$ cat config.mk
export PLATFORM = ihp-sg13g2
export DESIGN_NAME = universal_shift_register
export DESIGN_NICKNAME = d
export VERILOG_FILES = /design/src/rtl/universal_shift_register.sv
export SDC_FILE = /design/constraint.sdc
export NUM_CORES = 1
export LEC_CHECK = 0
export ABC_AREA = 1
export ABC_CLOCK_PERIOD_IN_PS = 1600
export BUFFER_PORTS_ARGS = -buffer_cell sg13g2_buf_2
export CAP_MARGIN = 5
export CELL_PAD_IN_SITES_DETAIL_PLACEMENT = 2
export CELL_PAD_IN_SITES_GLOBAL_PLACEMENT = 2
export CORE_ASPECT_RATIO = 1.75
export CORE_UTILIZATION = 35
export DETAILED_ROUTE_END_ITERATION = 10
export PLACE_DENSITY = 0.9
export SETUP_SLACK_MARGIN = 0.4
export SLEW_MARGIN = 20
export SYNTH_ARGS = -nofsm -noshare
export SYNTH_HDL_FRONTEND = slang
export SYNTH_SLANG_ARGS = --single-unit
$ cat constraint.sdc
create_clock -name clk -period 1.6 [get_ports clk]
set_input_delay 0.16 -clock clk [delete_from_list [all_inputs] [get_ports clk]]
set_output_delay 0.16 -clock clk [all_outputs]
set_load 0.05 [all_outputs]
$ cat src/rtl/universal_shift_register.sv
// Universal shift register: parallel load/clear, shift, rotate and arithmetic shift,
// with multi-step commands executed one bit per cycle under a valid/ready handshake.
module universal_shift_register #(
    parameter int                 WIDTH       = 8,
    parameter int                 CW          = 4,
    parameter logic [WIDTH-1:0]   RESET_VALUE = {WIDTH{1'b0}}
) (
    input  logic             clk,
    input  logic             rst,
    input  logic             cmd_valid,
    output logic             cmd_ready,
    input  logic [2:0]       cmd_op,
    input  logic [CW-1:0]    cmd_count,
    input  logic [WIDTH-1:0] load_data,
    input  logic             serial_in_left,
    input  logic             serial_in_right,
    output logic [WIDTH-1:0] q,
    output logic             serial_out_msb,
    output logic             serial_out_lsb,
    output logic             busy,
    output logic             done
);

    localparam logic [2:0] OP_NOP   = 3'b000;
    localparam logic [2:0] OP_LOAD  = 3'b001;
    localparam logic [2:0] OP_SHL   = 3'b010;
    localparam logic [2:0] OP_SHR   = 3'b011;
    localparam logic [2:0] OP_ROL   = 3'b100;
    localparam logic [2:0] OP_ROR   = 3'b101;
    localparam logic [2:0] OP_ASR   = 3'b110;
    localparam logic [2:0] OP_CLEAR = 3'b111;

    typedef enum logic {
        IDLE = 1'b0,
        RUN  = 1'b1
    } state_t;

    state_t           state_r;
    logic [2:0]       op_r;
    logic [CW-1:0]    remaining_r;
    logic [WIDTH-1:0] q_r;
    logic             busy_r;
    logic             done_r;

    // One single-bit step of a shift/rotate opcode; non-step opcodes hold the value.
    function automatic logic [WIDTH-1:0] step_fn(
        input logic [2:0]       op,
        input logic [WIDTH-1:0] val,
        input logic             sil,
        input logic             sir
    );
        logic [WIDTH-1:0] res;
        case (op)
            OP_SHL:  res = {val[WIDTH-2:0], sil};
            OP_SHR:  res = {sir, val[WIDTH-1:1]};
            OP_ROL:  res = {val[WIDTH-2:0], val[WIDTH-1]};
            OP_ROR:  res = {val[0], val[WIDTH-1:1]};
            OP_ASR:  res = {val[WIDTH-1], val[WIDTH-1:1]};
            default: res = val;
        endcase
        return res;
    endfunction

    // Command acceptance, per-step execution and completion pulse.
    always_ff @(posedge clk) begin
        if (!rst) begin
            state_r     <= IDLE;
            op_r        <= OP_NOP;
            remaining_r <= {CW{1'b0}};
            q_r         <= RESET_VALUE;
            busy_r      <= 1'b0;
            done_r      <= 1'b0;
        end else begin
            done_r <= 1'b0;
            case (state_r)
                IDLE: begin
                    if (cmd_valid) begin
                        case (cmd_op)
                            OP_NOP: begin
                                done_r <= 1'b1;
                            end
                            OP_LOAD: begin
                                q_r    <= load_data;
                                done_r <= 1'b1;
                            end
                            OP_CLEAR: begin
                                q_r    <= {WIDTH{1'b0}};
                                done_r <= 1'b1;
                            end
                            default: begin
                                // Shift/rotate: the first step lands on the acceptance edge.
                                if (cmd_count == {CW{1'b0}}) begin
                                    done_r <= 1'b1;
                                end else begin
                                    q_r         <= step_fn(cmd_op, q_r, serial_in_left, serial_in_right);
                                    remaining_r <= cmd_count - CW'(1);
                                    op_r        <= cmd_op;
                                    if (cmd_count == CW'(1)) begin
                                        done_r <= 1'b1;
                                    end else begin
                                        state_r <= RUN;
                                        busy_r  <= 1'b1;
                                    end
                                end
                            end
                        endcase
                    end else begin
                        done_r <= 1'b0;
                    end
                end
                RUN: begin
                    q_r <= step_fn(op_r, q_r, serial_in_left, serial_in_right);
                    if (remaining_r == CW'(1)) begin
                        remaining_r <= {CW{1'b0}};
                        state_r     <= IDLE;
                        busy_r      <= 1'b0;
                        done_r      <= 1'b1;
                    end else begin
                        remaining_r <= remaining_r - CW'(1);
                    end
                end
                default: begin
                    state_r <= IDLE;
                    busy_r  <= 1'b0;
                end
            endcase
        end
    end

    assign cmd_ready      = ~busy_r;
    assign q              = q_r;
    assign serial_out_msb = q_r[WIDTH-1];
    assign serial_out_lsb = q_r[0];
    assign busy           = busy_r;
    assign done           = done_r;

endmodule

==> impl_metrics.ini, run 1 <==
[place]
io_buffers = 32
place_area_um2 = 3000
gp_congestion = 0.457
dp.final_hpwl_mm = 5.62

[pwr]
leakagePower_nw = 243
pwr-share-comb_pct = 28.9
power_density_nw_per_um2 = 435
power.switching_mw = 0.432
p_int_mw = 0.926
p_seq_share_pct = 53.1
power_frac_clock_pct = 18.0
switching_share_pct = 31.8
vdd_drop_max_v = 0.00523

[timing]
fmax_ghz = 0.882
fin_tns_setup_ps = 0
skew_ps = 6.98
finalCritPeriodShare_pct = 70.9
slew_headroom_pct = 89.5
rsz0062_at_grt = no
slew_violations = 0
tightest_slew_ps = 264
final.min_clock_period_ps = 1130
finalSetupViolCount = 0
drv_fanout = 0
finalHoldViolations = 0

[critical_path]
slowest_stage = a21oi_2
worstReg2RegStart = state_r
crit_end = q[2]
path_cells = buf_2 -> xnor2_1 -> nand2_2 -> buf_1 -> nand2_2 -> nand2_2 -> a21oi_2 -> inv_4 -> a21oi_1 -> nor2_1
cp_top_family = buffers and inverters
critPathRequiredTime_ps = 1680
path_buf_inv = 3
rr_worst_depth = 6
crit_start = cmd_op[2]
startpoint_type = primary input
cp.depth = 10
end_kind = flop
critPathMaxStageDelay_ps = 210
r2r_end = q[2]
cpMostUsedCell = nand2_2
path_max_fanout = 8
r2r_slack_ps = 500
critPathArrivalTime_ps = 1210
path_class = in2reg

[final_layout]
area_growth_pct = 19.0
drive_above_1_share_pct = 18.9
fillers = 564
diodes = 0
finalInstanceArea_um2 = 3120
final_nets = 305

[clock_network]
cts_buffers = 5
cts_tree = built
clkTransAtPathRegs_ps = 50
htreeDepth = 2
cts_hold_buf = 0
clk_path_buf_depth = 2
cts.sinks = 18
insertion_delay_ps = 200
cts_root_buf = buf_4

[route]
num_vias = 1585
drt_iter0_markers = 94
dr.pass1.iters = 4
drt_wl_total_mm = 7.04
viasPerCell = 5.56
routedWlPerCell_um = 24.7
antenna_left = 0
drc = 0

[floorplan]
die_area_um2 = 15000
core_area_um2 = 7100
die_h_um = 150
start_util_pct = 36.9
pin_count = 33
rows = 29
die_w_um = 100
taps = 0

[job]
cap_violations = 0

[synthesis]
syn_inst = 228
synth-seq-cells = 18
yosysSeqAreaShare_pct = 33.6
synth.avg_cell_area_um2 = 11.5
ys_types = 25
yosys_warnings = 1
synth_area_um2 = 2620

[global_routing]
grtUsageTotal_pct = 6.81
antenna_found_initial = 0
grt_max_degree = 9
grt_overflow_total = 0
grt_pass1_vias = 1646
grt_pass1_wl_mm = 10.9

[status]
status = finished clean

[hold_path]
worstHoldPathType = in2reg
[area by class of cell]
| cell class | instances | area, um^2 | share of cell area, % |
|---|---|---|---|
| clock buffers | 5 | 72.6 | 2.32 |
| clock inverters | 2 | 10.9 | 0.349 |
| inverters | 27 | 158 | 5.06 |
| multi-input cells | 172 | 1480 | 47.5 |
| flip-flops and latches | 18 | 882 | 28.2 |
| tie cells | 18 | 131 | 4.18 |
| repair buffers | 43 | 385 | 12.3 |
[layer usage]
layer   GRT usage (%)  vias up  routed length, um
Metal1              -      851                  -
Metal2           19.9      711               4360
Metal5              0        -                  0
Metal4              0        0                139
Metal3           8.49       23               2550
[synthesized netlist by cell type, drive strengths merged]
| cell type | n | area (um^2) |
|---|---|---|
| nand2 | 61 | 461 |
| a21oi | 35 | 323 |
| inv | 27 | 154 |
| nor2 | 20 | 152 |
| o21ai | 20 | 181 |
| dfrbpq | 18 | 882 |
| nand3 | 17 | 154 |
| buf | 10 | 99.8 |
| nor2b | 6 | 58.1 |
| nand4 | 5 | 54.4 |
| nor3 | 3 | 34.5 |
| xnor2 | 3 | 43.5 |
| and2 | 1 | 9.07 |
| nand2b | 1 | 9.07 |
| tiehi | 1 | 7.26 |
[worst min path at each step]
stage	slack, ps	startpoint	to	cells after the start
2_1_floorplan	250	rst	op_r[0]	2
3_3_place_gp	310	busy	busy	2
3_5_place_dp	330	remaining_r[3]	remaining_r[3]	2
4_1_cts	170	rst	q[7]	3
5_1_grt	170	rst	q[7]	3
6_report	170	rst	q[7]	3
[registers in the layout (all words and copies together), names as in the netlist]
name and count:
busy 1, done 1, op_r 3, q 8, remaining_r 4, state_r 1
[cell families after synthesis]
group	synth area share, %
simple gates	35.5
compound gates	19.2
buf+inv	9.68
flops	33.6
xor+xnor	1.66
other cells	0.277
[metrics by stage]
step / instances / utilization (%) / setup slack [ps] / hold WS [ps] / total power [mW]
detailed placement: 275 / 42.2 / 288 / 333 / 1.12
global placement: 275 / 42.2 / 309 / 309 / 1.10
floorplan: 245 / - / 594 / 247 / 0.992
finish: 285 / 44.0 / 466 / 174 / 1.36
CTS: 282 / 43.4 / 427 / 166 / 1.36
global route: 285 / 44.0 / 397 / 167 / 1.43
[tightest hold or removal path: stages]
cell and delay, ps:
buf_2 100, nand2_1 50, nor2_1 30
[cell usage in the layout, fill, tap and decap left out, drive strengths merged]
master and instances:
xnor2 3, a21oi 35, nand4 5, dfrbpq 18, o21ai 20, nand3 17
tiehi 18, nor2b 6, nand2b 1, nand2 61, inv 29, and2 1
nor2 20, nor3 3, buf 48
[power groups by stage]
stage | registers [mW] | logic, mW | clock network [mW]
3_3_place_gp | 0.727 | 0.376 | 0
4_1_cts | 0.722 | 0.390 | 0.251
2_1_floorplan | 0.767 | 0.225 | 0
6_report | 0.721 | 0.393 | 0.244
3_5_place_dp | 0.728 | 0.387 | 0
5_1_grt | 0.727 | 0.435 | 0.270
[timing repair]
action | 4_1_cts | 5_1_grt
pin swaps | 0 | 1
setup buffers | 0 | 3
endpoints found under the setup margin | 4 | 8
resized for setup | 2 | 3
Power figures use the tool's default switching activity.
==> inputs of run 2 (changes only) <==
ABC_CLOCK_PERIOD_IN_PS = 900   (was 1600)
CORE_UTILIZATION = 29   (was 35)
PLACE_DENSITY = 0.8   (was 0.9)
clock period = 0.9 ns   (was 1.6 ns; I/O delays follow)
==> run 2 against run 1 <==
The run now ends with setup timing unresolved. Register-to-register slack worse by 680 ps. Power rose by 110%. First-iteration DRC count increased by 13%. Die area increased by 14%. Sequential power increased by 82%. Routed wire length increased by 25%. Clock-buffer cell count is the same. Flip-flop and latch count unchanged. Cell area grew 31%. Hold slack got worse by 91 ps. Critical path type is now reg2reg. Largest cell class unchanged.
==> impl_metrics.ini, run 2 (synthesized netlist as in run 1, its figures left out) <==
[route]
drt_wl_total_mm = 8.77
viasPerCell = 5.43
drc = 0
antenna_left = 0
routedWlPerCell_um = 25.1
num_vias = 1895
dr.pass1.iters = 5
drt_iter0_markers = 106

[global_routing]
grt_pass1_vias = 1917
gr-usage-metal3_pct = 8.41
grtUsageTotal_pct = 6.99
grt_pass1_wl_mm = 13.0
grt_busiest_layer = Metal2
grt_max_degree = 9
grt_overflow_total = 0
grtUsagemetal2_pct = 20.4
antenna_found_initial = 0
metal4_usage_pct = 0.348

[timing]
fmax_ghz = 0.927
whs_ps = 83.1
layout_setup_ws_ps = -179
drv_fanout = 0
finalSetupViolCount = 8
skew_ps = 4.37
finalCritPeriodShare_pct = 120
rsz0062_at_grt = yes
final.min_clock_period_ps = 1080
slew_headroom_pct = 90.6
slew_violations = 0
finalHoldViolations = 0
tightest_slew_ps = 235

[place]
io_buffers = 32
gp_congestion = 0.484
place_area_um2 = 3420
dp.final_hpwl_mm = 6.25

[final_layout]
diodes = 0
area_growth_pct = 56.2
final_common_cell = buf_1
largest_reg_flops = 8
fillers = 625
final_nets = 369
drive_above_1_share_pct = 31.5
layout_common_cells = buf_1 (54), nand2_1 (48), a21oi_1 (29), buf_2 (28), inv_1 (22)
finalInstanceArea_um2 = 4100

[critical_path]
path_cells = inv_2 -> nand3_1 -> nand2_2 -> buf_1 -> nand2_2 -> nand2_1 -> nand2_1 -> nand3_1 -> nand2_1 -> nor2b_2
startpoint_type = flop
r2r_slack_ps = -180
worstReg2RegStart = op_r[2]
rr_worst_depth = 10
cpMostUsedCell = nand2_1
end_kind = flop
critPathArrivalTime_ps = 1150
critPathMaxStageDelay_ps = 190
crit_end = q[0]
crit_start = op_r[2]
slowest_stage = dfrbpq_2
r2r_end = q[0]
path_class = reg2reg
critPathRequiredTime_ps = 970
path_max_fanout = 3

[clock_network]
cts_root_buf = buf_4
cts.sinks = 18
cts_hold_buf = 0
cts_buffers = 5
htreeDepth = 2
cts_tree = built
clk_path_buf_depth = 2
insertion_delay_ps = 190
clkTransAtPathRegs_ps = 50

[pwr]
p_seq_share_pct = 46.4
leakagePower_nw = 301
power_density_nw_per_um2 = 692
power.switching_mw = 0.893
p_total_mw = 2.84
pwr-share-comb_pct = 38.1
p_int_mw = 1.94
vdd_drop_max_v = 0.00547
power_frac_clock_pct = 15.5
switching_share_pct = 31.5

[floorplan]
die_h_um = 161
taps = 0
start_util_pct = 30.3
die_area_um2 = 17200
die_w_um = 107
core_area_um2 = 8650
rows = 32
pin_count = 33

[status]
violations = setup timing
status = finished, violations left

[hold_path]
worstHoldPathType = in2reg

[job]
cap_violations = 0
run 2: changes by cell type in the layout (fill, tap and decap cells not counted), moves of 3 or more:
| cell | delta |
|---|---|
| dfrbpq_2 | +16 |
| buf_8 | +18 |
| a21oi_2 | +5 |
| nand2_2 | +7 |
| buf_4 | +3 |
| nor2_1 | -5 |
| a21oi_1 | -5 |
| nor2_2 | +5 |
| buf_2 | -4 |
| buf_1 | +45 |
| dfrbpq_1 | -16 |
| nand2_1 | -7 |
| inv_1 | -3 |
run 2: power groups by stage:
| stage | logic (mW) | clock network (mW) | registers, mW |
|---|---|---|---|
| final | 1.08 | 0.440 | 1.31 |
| after global placement | 0.774 | 0 | 1.29 |
| after detailed placement | 0.796 | 0 | 1.29 |
| after global routing | 1.17 | 0.488 | 1.32 |
| after floorplan | 0.429 | 0 | 1.37 |
| after CTS | 0.968 | 0.455 | 1.31 |
run 2: worst max-delay path: cells and delay by family, from the launching register on:
kind | cells | cell delay [ps]
buffers and inverters | 2 | 160
DFF | 1 | 190
and+or+nand+nor | 8 | 610
run 2: worst min path at each step:
stage	from	to	cells after the start
after floorplan	rst	op_r[0]	2
after global placement	rst	op_r[1]	3
after detailed placement	rst	op_r[2]	3
after CTS	rst	op_r[1]	3
after global routing	rst	op_r[2]	3
final	rst	op_r[1]	3
run 2: layout make-up:
class	instances	area [um^2]	share of cell area, %
clock inverter	2	10.9	0.266
inverter	27	178	4.34
multi-input combinational	172	1560	38.1
sequential	18	911	22.2
clock buffer	5	72.6	1.77
timing repair buffer	107	1230	30.1
tie	18	131	3.19
run 2: what timing repair did:
item | CTS | global route
setup buffers | 8 | 14
resized for setup | 48 | 28
pin swaps | 9 | 15
endpoints found under the setup margin | 31 | 31
cloned | 0 | 0
run 2: routing by layer:
layer | vias to the layer above | routed length (um)
Metal3 | 41 | 2950
Metal4 | 0 | 245
Metal5 | - | 0
Metal2 | 872 | 5570
Metal1 | 982 | -
run 2: stage by stage:
| step | std cells | setup slack [ps] | TNS [ps] | util, % |
|---|---|---|---|---|
| 3_3_place_gp | 320 | -104 | -1330 | 39.5 |
| 3_5_place_dp | 320 | -172 | -2340 | 39.5 |
| 2_1_floorplan | 245 | -28.0 | -155 | - |
| 5_1_grt | 349 | -275 | -1730 | 47.4 |
| 4_1_cts | 335 | -123 | -893 | 44.7 |
| 6_report | 349 | -179 | -1080 | 47.4 |
==> inputs of run 3 (changes only) <==
MAX_ROUTING_LAYER = Metal4   (was default)
==> run 3 against run 2 <==
The run still ends with setup timing unresolved. First-iteration DRC count shrank 3.8%. Hold slack got worse by 1.7 ps. Sequential power is essentially flat. Die area did not move.
==> impl_metrics.ini, run 3 (synthesized netlist as in run 1, its figures left out) <==
[floorplan]
die_area_um2 = 17200
die_h_um = 161
taps = 0
core_area_um2 = 8650
rows = 32
die_w_um = 107
start_util_pct = 30.3
pin_count = 33

[route]
drt_wl_total_mm = 8.76
wl_metal4_um = 198
drt-metal2-wl_mm = 5.60
drt_iter0_markers = 102
dr.pass1.iters = 4
antenna_left = 0
num_vias = 1887
drc = 0
routedWlPerCell_um = 25.1
viasPerCell = 5.41
wl_metal3_mm = 2.96

[critical_path]
critPathRequiredTime_ps = 980
r2r_end = q[0]
path_class = reg2reg
startpoint_type = flop
rr_worst_depth = 10
path_max_fanout = 3
r2r_slack_ps = -170
critPathArrivalTime_ps = 1150
worstReg2RegStart = op_r[2]
end_kind = flop

[global_routing]
grt_pass1_vias = 1937
antenna_found_initial = 0
grt_overflow_total = 0
grt_max_degree = 9
grt_pass1_wl_mm = 13.1
grtUsageTotal_pct = 9.62

[timing]
fmax_ghz = 0.932
slew_headroom_pct = 90.7
final.min_clock_period_ps = 1070
tightest_slew_ps = 234
finalSetupViolCount = 8
finalCritPeriodShare_pct = 119
rsz0062_at_grt = yes
finalHoldViolations = 0
slew_violations = 0
skew_ps = 4.26
layout_setup_ws_ps = -173
drv_fanout = 0

[final_layout]
final_nets = 369
area_growth_pct = 56.2
stdcell_count = 349
largest_reg_flops = 8
fillers = 625
layout_common_cells = buf_1 (54), nand2_1 (48), a21oi_1 (29), buf_2 (28), inv_1 (22)
drive_above_1_share_pct = 31.5
final_common_cell = buf_1
diodes = 0

[clock_network]
cts_root_buf = buf_4
cts.sinks = 18
cts_hold_buf = 0
cts_buffers = 5
htreeDepth = 2
clkTransAtPathRegs_ps = 40
insertion_delay_ps = 190
clk_path_buf_depth = 2
cts_tree = built

[place]
place_inst = 320
gp_congestion = 0.598
dp.final_hpwl_mm = 6.25
dp_slack_ps = -172
io_buffers = 32

[job]
cap_violations = 0

[hold_path]
min_path_cells = 3
holdPathEnd = op_r[2]
holdCritStartpoint = rst
worstHoldPathType = in2reg

[status]
violations = setup timing
status = finished, violations left

[pwr]
power_density_nw_per_um2 = 691
leakagePower_nw = 301
vdd_drop_max_v = 0.00547
p_total_mw = 2.83
## run 3: final cells by class
| class | instances | area, um^2 | area share, % |
|---|---|---|---|
| timing repair buffer | 107 | 1230 | 30.1 |
| tie | 18 | 131 | 3.19 |
| inverter | 27 | 178 | 4.34 |
| sequential | 18 | 911 | 22.2 |
| clock inverter | 2 | 10.9 | 0.266 |
| multi-input combinational | 172 | 1560 | 38.1 |
| clock buffer | 5 | 72.6 | 1.77 |
## run 3: layer usage
layer | track usage, % | vias up | share of wire (%)
Metal1 | - | 985 | -
Metal2 | 20.4 | 869 | 64
Metal3 | 8.39 | 33 | 34
Metal4 | 0.375 | 0 | 2.3
Metal5 | - | - | 0
## run 3: worst max-delay path by stage
stage,start,endpoint,slack [ps],depth (start not counted)
finish,op_r[2],q[0],-170,10
global route,op_r[1],q[0],-280,9
CTS,op_r[1],q[3],-120,9
detailed placement,cmd_op[2],op_r[0],-170,9
global placement,cmd_count[1],q[0],-100,11
floorplan,cmd_op[2],q[0],-30,9
## run 3: critical path, stage by stage, from the launching register on
cell      delay (ps)
dfrbpq_2         190
inv_2             50
nand3_1          160
nand2_2          110
buf_1            110
nand2_2           60
nand2_1           40
nand2_1           60
nand3_1           50
nand2_1           60
nor2b_2           50
## run 3: power by group
part / internal, mW / total, mW / switching (mW)
logic: 0.500 / 1.08 / 0.581
registers: 1.23 / 1.31 / 0.0833
clock network: 0.212 / 0.437 / 0.226
## run 3: timing repair
action / in CTS / in global routing
gates resized for setup: 48 / 28
setup buffers: 8 / 14
endpoints found under the setup margin: 31 / 31
pin swaps: 9 / 15
## run 3: per-stage QoR
stage | TNS (ps) | instance area, um^2 | hold WS, ps | utilization [%]
after detailed placement | -2340 | 3420 | 285 | 39.5
after global placement | -1330 | 3420 | 280 | 39.5
after floorplan | -155 | 2830 | 177 | -
after CTS | -893 | 3860 | 75.3 | 44.7
after global routing | -1740 | 4100 | 79.2 | 47.4
final | -1040 | 4100 | 81.4 | 47.4
